===== src/rtl/y_scale_coef_fetch.sv =====
// y_scale_coef_fetch: walks the vertical scaler position for one frame.
// For each output row it fetches a coefficient word from the y-scale ROM,
// then presents the source row index and coefficient with valid/ready.
// Optional feature: define Y_SCALE_CLAMP_EN to clamp the source row to src_h-1.
module y_scale_coef_fetch #(
    parameter int ADDR_WIDTH  = 10,
    parameter int DATA_WIDTH  = 32,
    parameter int ROW_WIDTH   = 12,
    parameter int FRAC_WIDTH  = 16,
    parameter int ROM_LATENCY = 1
) (
    input  logic                            clk,
    input  logic                            rst,
    input  logic                            start,
    input  logic [ROW_WIDTH-1:0]            dst_h,
    input  logic [ROW_WIDTH-1:0]            src_h,
    input  logic [ROW_WIDTH+FRAC_WIDTH-1:0] step,
    output logic                            busy,
    output logic                            done,
    output logic [ADDR_WIDTH-1:0]           rom_addr,
    input  logic [DATA_WIDTH-1:0]           rom_data,
    output logic                            o_valid,
    input  logic                            o_ready,
    output logic [ROW_WIDTH-1:0]            o_src_row,
    output logic [DATA_WIDTH-1:0]           o_coef,
    output logic                            o_last
);

    localparam int POS_WIDTH = ROW_WIDTH + FRAC_WIDTH;

    localparam logic [1:0] S_IDLE = 2'd0;
    localparam logic [1:0] S_ADDR = 2'd1;
    localparam logic [1:0] S_WAIT = 2'd2;
    localparam logic [1:0] S_OUT  = 2'd3;

    // Last count value of the WAIT phase (ROM_LATENCY is 1 or 2).
    localparam logic [1:0]           WAIT_LAST = 2'(ROM_LATENCY - 1);
    localparam logic [ROW_WIDTH-1:0] ROW_ONE   = ROW_WIDTH'(1);

    logic [1:0]           state;
    logic [1:0]           wait_cnt;
    logic [ROW_WIDTH-1:0] dst_h_q;
    logic [ROW_WIDTH-1:0] src_h_q;
    logic [ROW_WIDTH-1:0] row_cnt;
    logic [POS_WIDTH-1:0] step_q;
    logic [POS_WIDTH-1:0] pos;
    logic [ROW_WIDTH-1:0] pos_int;
    logic [ROW_WIDTH-1:0] src_row_next;
    logic                 handshake;

    assign busy      = (state != S_IDLE);
    assign handshake = o_valid && o_ready;
    assign pos_int   = pos[POS_WIDTH-1:FRAC_WIDTH];

`ifdef Y_SCALE_CLAMP_EN
    // Clamp the source row into [0, src_h-1]; an empty source maps to row 0.
    always_comb begin
        // NOTE: default assignment first so no path leaves the output unassigned (no latch).
        src_row_next = pos_int;
        if (src_h_q == '0) begin
            src_row_next = '0;
        end else if (pos_int > (src_h_q - ROW_ONE)) begin
            src_row_next = src_h_q - ROW_ONE;
        end
    end
`else
    // Without clamping the integer part of the position is used as-is.
    assign src_row_next = pos_int;

    // src_h is latched for interface compatibility but does not affect output.
    logic unused_src_h;
    assign unused_src_h = ^src_h_q;
`endif

    // Frame sequencer: ADDR -> WAIT (ROM latency) -> OUT (handshake) per row.
    always_ff @(posedge clk) begin
        if (rst) begin
            // NOTE: non-blocking assignments for all sequential state avoid evaluation-order races.
            state     <= S_IDLE;
            wait_cnt  <= '0;
            dst_h_q   <= '0;
            src_h_q   <= '0;
            step_q    <= '0;
            pos       <= '0;
            row_cnt   <= '0;
            done      <= 1'b0;
            rom_addr  <= '0;
            o_valid   <= 1'b0;
            o_src_row <= '0;
            o_coef    <= '0;
            o_last    <= 1'b0;
        end else begin
            done <= 1'b0;
            case (state)
                S_IDLE: begin
                    if (start) begin
                        dst_h_q <= dst_h;
                        src_h_q <= src_h;
                        step_q  <= step;
                        pos     <= '0;
                        row_cnt <= '0;
                        if (dst_h == '0) begin
                            done <= 1'b1;
                        end else begin
                            state <= S_ADDR;
                        end
                    end
                end
                S_ADDR: begin
                    rom_addr <= pos[FRAC_WIDTH-1 -: ADDR_WIDTH];
                    wait_cnt <= '0;
                    state    <= S_WAIT;
                end
                S_WAIT: begin
                    if (wait_cnt == WAIT_LAST) begin
                        o_coef    <= rom_data;
                        o_src_row <= src_row_next;
                        o_last    <= (row_cnt == (dst_h_q - ROW_ONE));
                        o_valid   <= 1'b1;
                        state     <= S_OUT;
                    end else begin
                        wait_cnt <= wait_cnt + 2'd1;
                    end
                end
                S_OUT: begin
                    if (handshake) begin
                        o_valid <= 1'b0;
                        pos     <= pos + step_q;
                        row_cnt <= row_cnt + ROW_ONE;
                        if (o_last) begin
                            done  <= 1'b1;
                            state <= S_IDLE;
                        end else begin
                            state <= S_ADDR;
                        end
                    end
                end
                default: state <= S_IDLE;
            endcase
        end
    end

endmodule


===== config.mk =====
export PLATFORM = asap7
export DESIGN_NAME = y_scale_coef_fetch
export DESIGN_NICKNAME = d
export VERILOG_FILES = /design/src/rtl/y_scale_coef_fetch.sv
export SDC_FILE = /design/constraint.sdc
export NUM_CORES = 1
export LEC_CHECK = 0
export BUFFER_PORTS_ARGS = -buffer_cell BUFx2_ASAP7_75t_R
export CORE_MARGIN = 1.5
export CORE_UTILIZATION = 40
export CORNER = TC
export DETAILED_ROUTE_END_ITERATION = 6
export PLACE_DENSITY = 0.7
export RECOVER_POWER = 100
export SETUP_SLACK_MARGIN = 30.0
export SLEW_MARGIN = 20
export SYNTH_ARGS = -nofsm -noshare
export SYNTH_HDL_FRONTEND = slang
export SYNTH_SLANG_ARGS = --single-unit

===== constraint.sdc =====
# times in ps, capacitances in fF
create_clock -name clk -period 360 [get_ports clk]
set_clock_uncertainty 15 [all_clocks]
set_input_delay 72 -clock clk [delete_from_list [all_inputs] [get_ports clk]]
set_output_delay 72 -clock clk [all_outputs]
set_load 10 [all_outputs]

# == Word-level counts from Yosys, hierarchy flattened ==
# Index checks and enable logic that the tools add are counted.
# word_totals
elab_cells,61
input_bits,88
reg_bits,141
out_inout_bits,58
# op_classes
reduce_logical,14
n_addsub,4
mux,22
eq_ne,9
# op_table
cell,count
2-to-1 mux 28 bit,2
case mux 28 bit (2 select lines),1
adder 28 bit,1
2-to-1 mux 12 bit,2
case mux 12 bit (2 select lines),1
"adder 12 x 1 -> 12 bit, second input constant",1
== test 12 bit,1
zero test 12 bit,1
"subtractor 12 x 1 -> 12 bit, second input constant",1
2-to-1 mux 2 bit,5
"inequality test 2 bit, second input constant",5
case mux 2 bit (4 select lines),1
nonzero test 2 bit,4
2-to-1 mux 1 bit,7
AND reduction 2 bit,3
AND reduction 3 bit,2
"== test 2 bit, second input constant",2
zero test 2 bit,2
case mux 1 bit (2 select lines),2
case mux 2 bit (2 select lines),1
AND reduction 4 bit,1
"adder 2 x 1 -> 2 bit, second input constant",1
"== test 2 x 1 -> 1 bit, second input constant",1
logical AND 1 bit,1

# == Logic depth before layout (Yosys ltp) ==
# Gate-level depths: netlist of run 1.
# depth
depth_word,4
depth_mapped,10
ltp_nobuf,10

# == Worst setup path after synthesis of run 1 ==
# Ideal clock, no wire load.
# synth_timing
path_type,reg-to-reg
startpoint,reg step_q[0]
endpoint,reg pos[24]
setup_time_ps,6.9
arrival_ps,380.0
required_time_ps,338.1
stages_incl_launch_ff,11
slack_ps,-41.9
path_cell_list,DFFHQNx1 -> NOR2x1 -> FAx1 -> MAJx2 -> OA221x2 -> OR2x2 -> OA22x2 -> OA211x2 -> OA221x2 -> AND5x1 -> OR4x1
# synth_between
elab_chain_len,3
# synth_rtl
element,line,text
from (decl),45,logic [POS_WIDTH-1:0] step_q;
from (signal assigned),99,step_q <= step;
adder 28 bit,128,pos <= pos + step_q;
2-to-1 mux 28 bit,126,if (handshake) begin
case mux 28 bit (2 select lines),94,case (state)
to (signal assigned),128,
to (decl),46,logic [POS_WIDTH-1:0] pos;
# Every way passes these cells. The select of a mux whose other input is x is not followed.
# A chain may end at the register's enable or synchronous reset.

# == Worst setup path in the final report of run 1 ==
# Same ends and word-level chain as after synthesis.

==> impl_metrics.toml, run 1 <==
[status]
outcome = "complete, but fails checks"
violations = "setup timing"

[clocking]
path_clk_slew_ps = 16
clock-sinks = 141
clock_tree.root_cell = "BUFx4"
clkLatencyLatePin_ps = 85
cts_tree = "built"
cts_buffers = 17
cts_buffer_depth = 2
htreeDepth = 4

[routing]
drcViolationCount = 0
routedWlPerCell_um = 2.09
drt_wl_total_um = 2920
m2Wirelength_um = 1220
viasPerCell = 7.14
dr_wl_m3_um = 1350
vias = 9994
first_pass_iters = 4
drt_iter0_markers = 201
drt.antenna.violating_nets = 0
wl_m4_um = 296

[run]
drv_cap = 0

[global_route]
grt.total_usage = 0.0796
grt_pass1_vias = 8888
grt_pass1_wl_um = 4490
grt_max_degree = 61
gr-total-overflow = 0

[sta]
fin_setup_tns_ps = -170
fmax_mhz = 2510
post-route-min-period_ps = 398
hold_violations = 0
slew_headroom = 0.341
period_share = 1.11
tightest_slew_ps = 211
finalSetupViolCount = 11
worst_slack_ps = -38.1
slew_viol_final = 0
rsz0062_at_grt = "yes"

[synthesis]
synth_cell_types = 42
syn_nets = 1127
postSynthCellCount = 1038
ys_ff_latch = 141
ys.flop_type = "DFFHQNx1"
syn_area_per_cell_sq_um = 0.123
ys_seq_area_frac = 0.321
synth-async-reset-ratio = 0
yosysWarnings = 1
synth_area_sq_um = 128

[worst_setup_path]
worstPathArrival_ps = 461
critPathMostFrequentCell = "OA221x2"
required_ps = 423
worstSetupStartpointType = "flip-flop"
cp_slowest_cell = "DFFHQNx1"
max_stage_delay_ps = 57
crit_type = "reg2reg"
crit_chain = "NOR2x1 > FAx1 > MAJx2 > OA221x2 > OR2x2 > OA22x2 > OA211x2 > OA221x2 > AND5x1 > OR4x1"
crit_fanout = 3
worstSetupEndpointType = "flip-flop"

[pwr]
p_sw_frac = 0.312
intPower_w = 0.00106
power.total_w = 0.00154
leakage_nw = 158
share_seq_of_total_power = 0.363
ir_drop_mv = 3.45
power_frac_comb = 0.285
clkPwrFrac = 0.351
power_density_nw_per_um2 = 9910
p_sw_w = 0.000479

[final_layout]
drive_gt1_frac = 0.525
final_common_cell = "BUFx2"
num_antenna_cells = 0
n_fill_cell = 1593
fin_nets = 1346
seq_area_sq_um = 41.2
multi_input_comb_area_sq_um = 75.7
area_growth_pct = 21.1
layout.cells.non_filler = 1399
final_cell_mix = "176 x BUFx2, 138 x DFFHQNx1, 127 x INVx1"
final_util = 0.494

[floorplan]
core_area_sq_um = 314
initial_core_util = 0.408
dieArea_sq_um = 437
chipWidth_um = 20.9
io-pin-count = 146
die_height_um = 20.9
rows = 65

[placement]
place_congestion = 0.562
hpwl_um = 2200
port_buffers = 133
placedCellCount = 1318

[min_path]
hold_class = "in2reg"
critical path: cells and delay by family, from the launching register on:
family	cells	cell delay, ps
flops	1	57
compound gates	4	151
simple gates	4	105
fa+ha+maj	2	60
cells in the mapped netlist, drive strengths merged, types with 22 or more instances:
library cell	count	area [sq um]
AND2	42	3.67
AND3	39	3.41
AO21	44	3.85
BUF	81	6.52
DFFHQN	141	41.1
INV	129	5.64
NAND2	89	7.79
NOR2	23	2.01
OA21	35	3.57
OA211	111	12.9
OAI21	24	2.80
OR2	52	4.55
OR3	44	3.85
OR4	22	2.25
XNOR2	30	4.81
XOR2	34	5.47
metrics by stage:
step | cell area, sq um | hold slack, ps | setup WS [ps]
floorplan | 129 | 55.0 | -35.6
global placement | 145 | 58.0 | -34.0
detailed placement | 145 | 58.9 | -37.2
CTS | 152 | 0.0165 | -36.2
global route | 155 | -0.00852 | -46.5
finish | 155 | 5.23 | -38.1
flip-flops by register name (all words and copies together) (netlist names), 2 cells and up:
signal	count
row_cnt	12
wait_cnt	2
dst_h_q	12
o_coef	32
o_src_row	12
step_q	28
rom_addr	10
pos	28
state	2
area by class of cell:
| cell class | count | area share |
|---|---|---|
| timing repair buffer | 281 | 0.145 |
| inverter | 129 | 0.0366 |
| tap | 130 | 0.0244 |
| multi-input combinational | 687 | 0.488 |
| clock buffer | 25 | 0.0359 |
| clock inverter | 6 | 0.00423 |
| sequential | 141 | 0.265 |
power groups by stage:
stage	Sequential, W	Clock [W]	Combinational (W)
2_1_floorplan	0.000568	0	0.000346
3_3_place_gp	0.000574	0	0.000423
3_5_place_dp	0.000574	0	0.000426
4_1_cts	0.000559	0.000544	0.000431
5_1_grt	0.000560	0.000558	0.000457
6_report	0.000559	0.000539	0.000439
final timing paths:
path / startpoint / end / slack (ps) / cells after the start
worst max-delay path: step_q[0] / pos[24] / -38 / 10
worst min-delay path: step[5] / step_q[5] / 5 / 2
worst max register to register: step_q[0] / pos[24] / -38 / 10
worst min register to register: o_last / done / 58 / 2
cells by family (layout without fill, tap and decap cells):
logic type,count (synthesis),after routing,share of synthesized area
AND/OR/NAND/NOR,345,345,0.247
AO/OA/AOI/OAI,260,260,0.238
adder cells (fa/ha/maj),18,18,0.0190
flip-flops,141,141,0.321
buffers and inverters,210,441,0.0949
XOR/XNOR,64,64,0.0803
repair_timing:
action	in CTS	in global routing
gates resized for setup	7	9
endpoints found under the hold margin	3	30
setup endpoints to repair	22	23
setup buffers	10	7
hold buffers	3	30
pin swaps	28	25
layer usage:
layer,up-vias,track usage,share of wire
M7,-,0,0
M6,0,0,0
M5,0,0.0188,0.020
M4,44,0.0236,0.10
M3,531,0.150,0.46
M2,5435,0.195,0.42
M1,3984,-,-
Power figures use the tool's default switching activity.
==> run 2, diff against run 1 <==
- CORE_ASPECT_RATIO: not set -> 0.7
- CTS_BUF_LIST: not set -> BUFx4_ASAP7_75t_R BUFx8_ASAP7_75t_R
==> run 2 against run 1 <==
The run still ends with setup timing unresolved. Clock power fell by 26%. Global-route usage hardly changed. Worst setup slack lost 1.6 ps. Sequential share of layout area up 0.70 points. Maximum frequency shrank 0.39%. Routed wire length fell by 1.2%. Combinational power down 1%. Clock-buffer cell count is 5 lower. Critical path type unchanged.
==> impl_metrics.toml, run 2 (same netlist as run 1, synthesis figures left out) <==
[status]
outcome = "complete, but fails checks"
violations = "setup timing"

[final_layout]
num_antenna_cells = 0
area_growth_pct = 17.9
layout.cells.non_filler = 1359
final_cell_mix = "143 x BUFx2, 141 x DFFHQNx1, 128 x INVx1"
largest_reg_flops = 32
seq_area_sq_um = 41.1
final_util = 0.477
multi_input_comb_area_sq_um = 75.4
final_common_cell = "BUFx2"
n_fill_cell = 1602
fin_nets = 1325
reg_top3 = "o_coef (32), pos (28), step_q (28)"
drive_gt1_frac = 0.512
largest-register = "o_coef"

[pwr]
power.total_w = 0.00139
power_density_nw_per_um2 = 9220
leakage_nw = 154
ir_drop_mv = 5.24

[global_route]
grt_pass1_wl_um = 4500
gr-total-overflow = 0
grt.total_usage = 0.0796
grt_pass1_vias = 8878
grt_max_degree = 48

[floorplan]
die_height_um = 18.0
core_area_sq_um = 317
rows = 55
chipWidth_um = 24.4
io-pin-count = 146
dieArea_sq_um = 438
initial_core_util = 0.404

[worst_setup_path]
cp_slowest_cell = "DFFHQNx1"
crit_fanout = 3
critical_path.top_delay_family = "simple AND/OR/NAND/NOR gates"
worstSetupEndpointType = "flip-flop"
required_ps = 396
max_stage_delay_ps = 56
worstSetupStartpointType = "flip-flop"
crit_type = "reg2reg"
worstPathArrival_ps = 436
crit_chain = "NOR2x1 > FAx1 > MAJx2 > OA221x2 > BUFx3 > OR4x1 > AND3x2 > OAI21x1 > XNOR2x2 > NOR3x1 > OA31x2"
crit_buf_inv = 1

[placement]
placedCellCount = 1314
place_congestion = 0.574
hpwl_um = 2170
port_buffers = 133

[sta]
slew_viol_final = 0
period_share = 1.11
fmax_mhz = 2500
worst_hold_slack_ps = 19.2
hold_violations = 0
slew_headroom = 0.335
rsz0062_at_grt = "yes"
finalSetupViolCount = 11
worst_slack_ps = -39.6
post-route-min-period_ps = 400
tightest_slew_ps = 213
fin_setup_tns_ps = -275

[clocking]
cts_tree = "built"
cts_buffer_depth = 2
clkLatencyLatePin_ps = 69
cts_buffers = 17
clock-sinks = 141
path_clk_slew_ps = 19
clock_tree.root_cell = "BUFx8"
htreeDepth = 4
hold_buffers = 0

[min_path]
hold_class = "in2reg"

[run]
drv_cap = 0

[routing]
viasPerCell = 7.34
first_pass_iters = 4
routedWlPerCell_um = 2.12
drcViolationCount = 0
drt_iter0_markers = 263
drt.antenna.violating_nets = 0
drt_wl_total_um = 2880
vias = 9972
[run 2: cell type report]
type | count | area share
multi-input combinational | 687 | 0.499
sequential | 141 | 0.272
timing repair buffer | 260 | 0.139
inverter | 129 | 0.0375
clock buffer | 20 | 0.0232
tap | 110 | 0.0213
clock inverter | 12 | 0.00705
[run 2: final timing paths]
| path | cells after the start | endpoint | slack, ps | startpoint |
|---|---|---|---|---|
| worst max-delay path | 11 | pos[22] | -40 | step_q[0] |
| worst min-delay path | 2 | step_q[15] | 19 | step[15] |
| worst max register to register | 11 | pos[22] | -40 | step_q[0] |
| worst min register to register | 2 | row_cnt[5] | 59 | row_cnt[5] |
[run 2: worst register-to-register path: cells and delay by family, from the launching register on]
family                   cells  stage delay, ps
adder cells (fa/ha/maj)      2              62
flip-flops                   1              56
XOR/XNOR                     1              41
AO/OA/AOI/OAI                3              82
AND/OR/NAND/NOR              4             108
buffers and inverters        1              20
[run 2: report_power, final]
group	switching (W)	total, W	internal [W]
logic	0.000245	0.000434	0.000189
clock network	0.000196	0.000400	0.000204
registers	0.0000299	0.000558	0.000528
[run 2: metrics by stage]
step	setup slack, ps	instance area (sq um)
3_3_place_gp	-33.1	145
4_1_cts	-35.1	151
5_1_grt	-52.1	151
6_report	-39.6	151
2_1_floorplan	-35.6	129
3_5_place_dp	-37.4	145
[run 2: timing repair]
| item | 4_1_cts | 5_1_grt |
|---|---|---|
| setup endpoints to repair | 20 | 24 |
| pin swaps | 33 | 13 |
| setup buffers | 11 | 2 |
| resized for setup | 5 | 4 |
[run 2: metal layers]
metal | vias up | GRT usage | wire length (um)
M1 | 3943 | - | -
M2 | 5381 | 0.202 | 1240
M3 | 527 | 0.141 | 1260
M4 | 121 | 0.0241 | 267
M5 | 0 | 0.0244 | 112
M6 | 0 | 0 | 0
M7 | - | 0 | 0
==> run 3, diff against run 2 <==
- CAP_MARGIN: not set -> 10
- RECOVER_POWER: 100 -> not set
==> run 3 against run 2 <==
The flow still finishes with violations (setup timing). Clock-buffer cell count is the same. Die area is the same. Core utilization grew 0.13 points. Routed wire length is essentially flat. Flip-flop and latch count is the same. Combinational power is essentially flat. Hold slack lost 0.41 ps. Critical path type unchanged. Largest power group unchanged.
==> impl_metrics.toml, run 3 (same netlist as run 1, synthesis figures left out) <==
[worst_setup_path]
cp_slowest_cell = "DFFHQNx1"
startpoint = "step_q[0]"
max_stage_delay_ps = 56
r2r_slack_ps = -40
crit_fanout = 3
rr_endpoint = "pos[22]"
critical_path.top_delay_family = "simple AND/OR/NAND/NOR gates"
crit_buf_inv = 1
required_ps = 396
worstSetupStartpointType = "flip-flop"
crit_type = "reg2reg"
r2r-start = "step_q[0]"
worstPathArrival_ps = 437
crit_chain = "NOR2x1 > FAx1 > MAJx2 > OA221x2 > BUFx3 > OR4x1 > AND3x2 > OAI21x1 > XNOR2x2 > NOR3x1 > OA31x2"
worstSetupEndpointType = "flip-flop"
rr_worst_depth = 11

[global_route]
gr-total-overflow = 0
grt_max_degree = 48
grt_pass1_vias = 8878
grt.total_usage = 0.0796
grt_pass1_wl_um = 4500

[sta]
period_share = 1.11
fmax_mhz = 2500
post-route-min-period_ps = 400
worst_slack_ps = -40.3
fin_setup_tns_ps = -278
tightest_slew_ps = 125
slew_headroom = 0.611
finalSetupViolCount = 11
hold_violations = 0
slew_viol_final = 0
rsz0062_at_grt = "yes"

[final_layout]
reg_top3 = "o_coef (32), pos (28), step_q (28)"
final_util = 0.478
area_growth_pct = 18.2
fin_area_sq_um = 151
fin_nets = 1325
multi_input_comb_area_sq_um = 75.6
seq_area_sq_um = 41.1
final_cell_mix = "140 x DFFHQNx1, 133 x BUFx2, 128 x INVx1"
n_fill_cell = 1596
largest_reg_flops = 32
final_common_cell = "DFFHQNx1"
largest-register = "o_coef"
drive_gt1_frac = 0.513
num_antenna_cells = 0

[floorplan]
io-pin-count = 146
chipWidth_um = 24.4
dieArea_sq_um = 438
die_height_um = 18.0
core_area_sq_um = 317
initial_core_util = 0.404
rows = 55

[min_path]
hold_class = "in2reg"
hold_start = "step[15]"
hold_path_depth = 2
hold_path_end = "step_q[15]"

[routing]
viasPerCell = 7.37
first_pass_iters = 4
vias = 10018
drt_iter0_markers = 272
drt.antenna.violating_nets = 0
routedWlPerCell_um = 2.12
drt_wl_total_um = 2880
drcViolationCount = 0

[status]
violations = "setup timing"
outcome = "complete, but fails checks"

[clocking]
path_clk_slew_ps = 19
htreeDepth = 4
clock-sinks = 141
clkLatencyLatePin_ps = 69
cts_buffer_depth = 2
cts_buffers = 17
cts_tree = "built"
clock_tree.root_cell = "BUFx8"

[placement]
place_congestion = 0.574
port_buffers = 133
placed_cell_area_sq_um = 145
hpwl_um = 2170

[pwr]
power_density_nw_per_um2 = 9210
power.total_w = 0.00139
ir_drop_mv = 5.24
leakage_nw = 154

[run]
drv_cap = 0
[run 3: changes by cell type in the layout (fill, tap and decap cells not counted)]
cell      delta
BUFx6f       +1
BUFx3        +8
BUFx2       -10
DFFHQNx2     +1
AND5x1       -1
AND5x2       +1
BUFx4        +1
DFFHQNx1     -1
[run 3: metal layers]
| layer | vias to the layer above | track usage | routed length [um] |
|---|---|---|---|
| M7 | - | 0 | 0 |
| M6 | 0 | 0 | 0 |
| M5 | 0 | 0.0244 | 113 |
| M4 | 119 | 0.0241 | 282 |
| M3 | 563 | 0.141 | 1260 |
| M2 | 5393 | 0.202 | 1220 |
| M1 | 3943 | - | - |
[run 3: how the worst max path moves through the flow]
| stage | depth (start not counted) | endpoint | slack (ps) |
|---|---|---|---|
| after floorplan | 10 | pos[24] | -36 |
| after global placement | 11 | pos[22] | -33 |
| after detailed placement | 11 | pos[22] | -37 |
| after CTS | 11 | pos[22] | -35 |
| after global routing | 11 | pos[22] | -52 |
| final | 11 | pos[22] | -40 |
[run 3: through the flow]
step | std cells | setup WS [ps] | hold WS [ps]
2_1_floorplan | 1038 | -35.6 | 55.0
3_3_place_gp | 1314 | -33.1 | 58.0
3_5_place_dp | 1314 | -37.4 | 58.8
4_1_cts | 1357 | -35.1 | 17.4
5_1_grt | 1359 | -52.1 | 14.6
6_report | 1359 | -40.3 | 18.8
[run 3: layout make-up]
class / instances / share of cell area
inverter: 129 / 0.0374
tap: 110 / 0.0212
multi-input combinational: 687 / 0.499
clock buffer: 20 / 0.0231
sequential: 141 / 0.272
timing repair buffer: 260 / 0.140
clock inverter: 12 / 0.00703
[run 3: timing repair]
item                                    in CTS  in global routing
endpoints found under the setup margin      20                 24
setup buffers                               11                  2
pin swaps                                   33                 13
resized for setup                            5                  4
hold buffers                                 0                  0
endpoints found under the hold margin        0                  0
[run 3: report_power, final]
group	switching, W	internal, W
registers	0.0000300	0.000528
logic	0.000245	0.000189
clock network	0.000197	0.000204
total	0.000472	0.000921
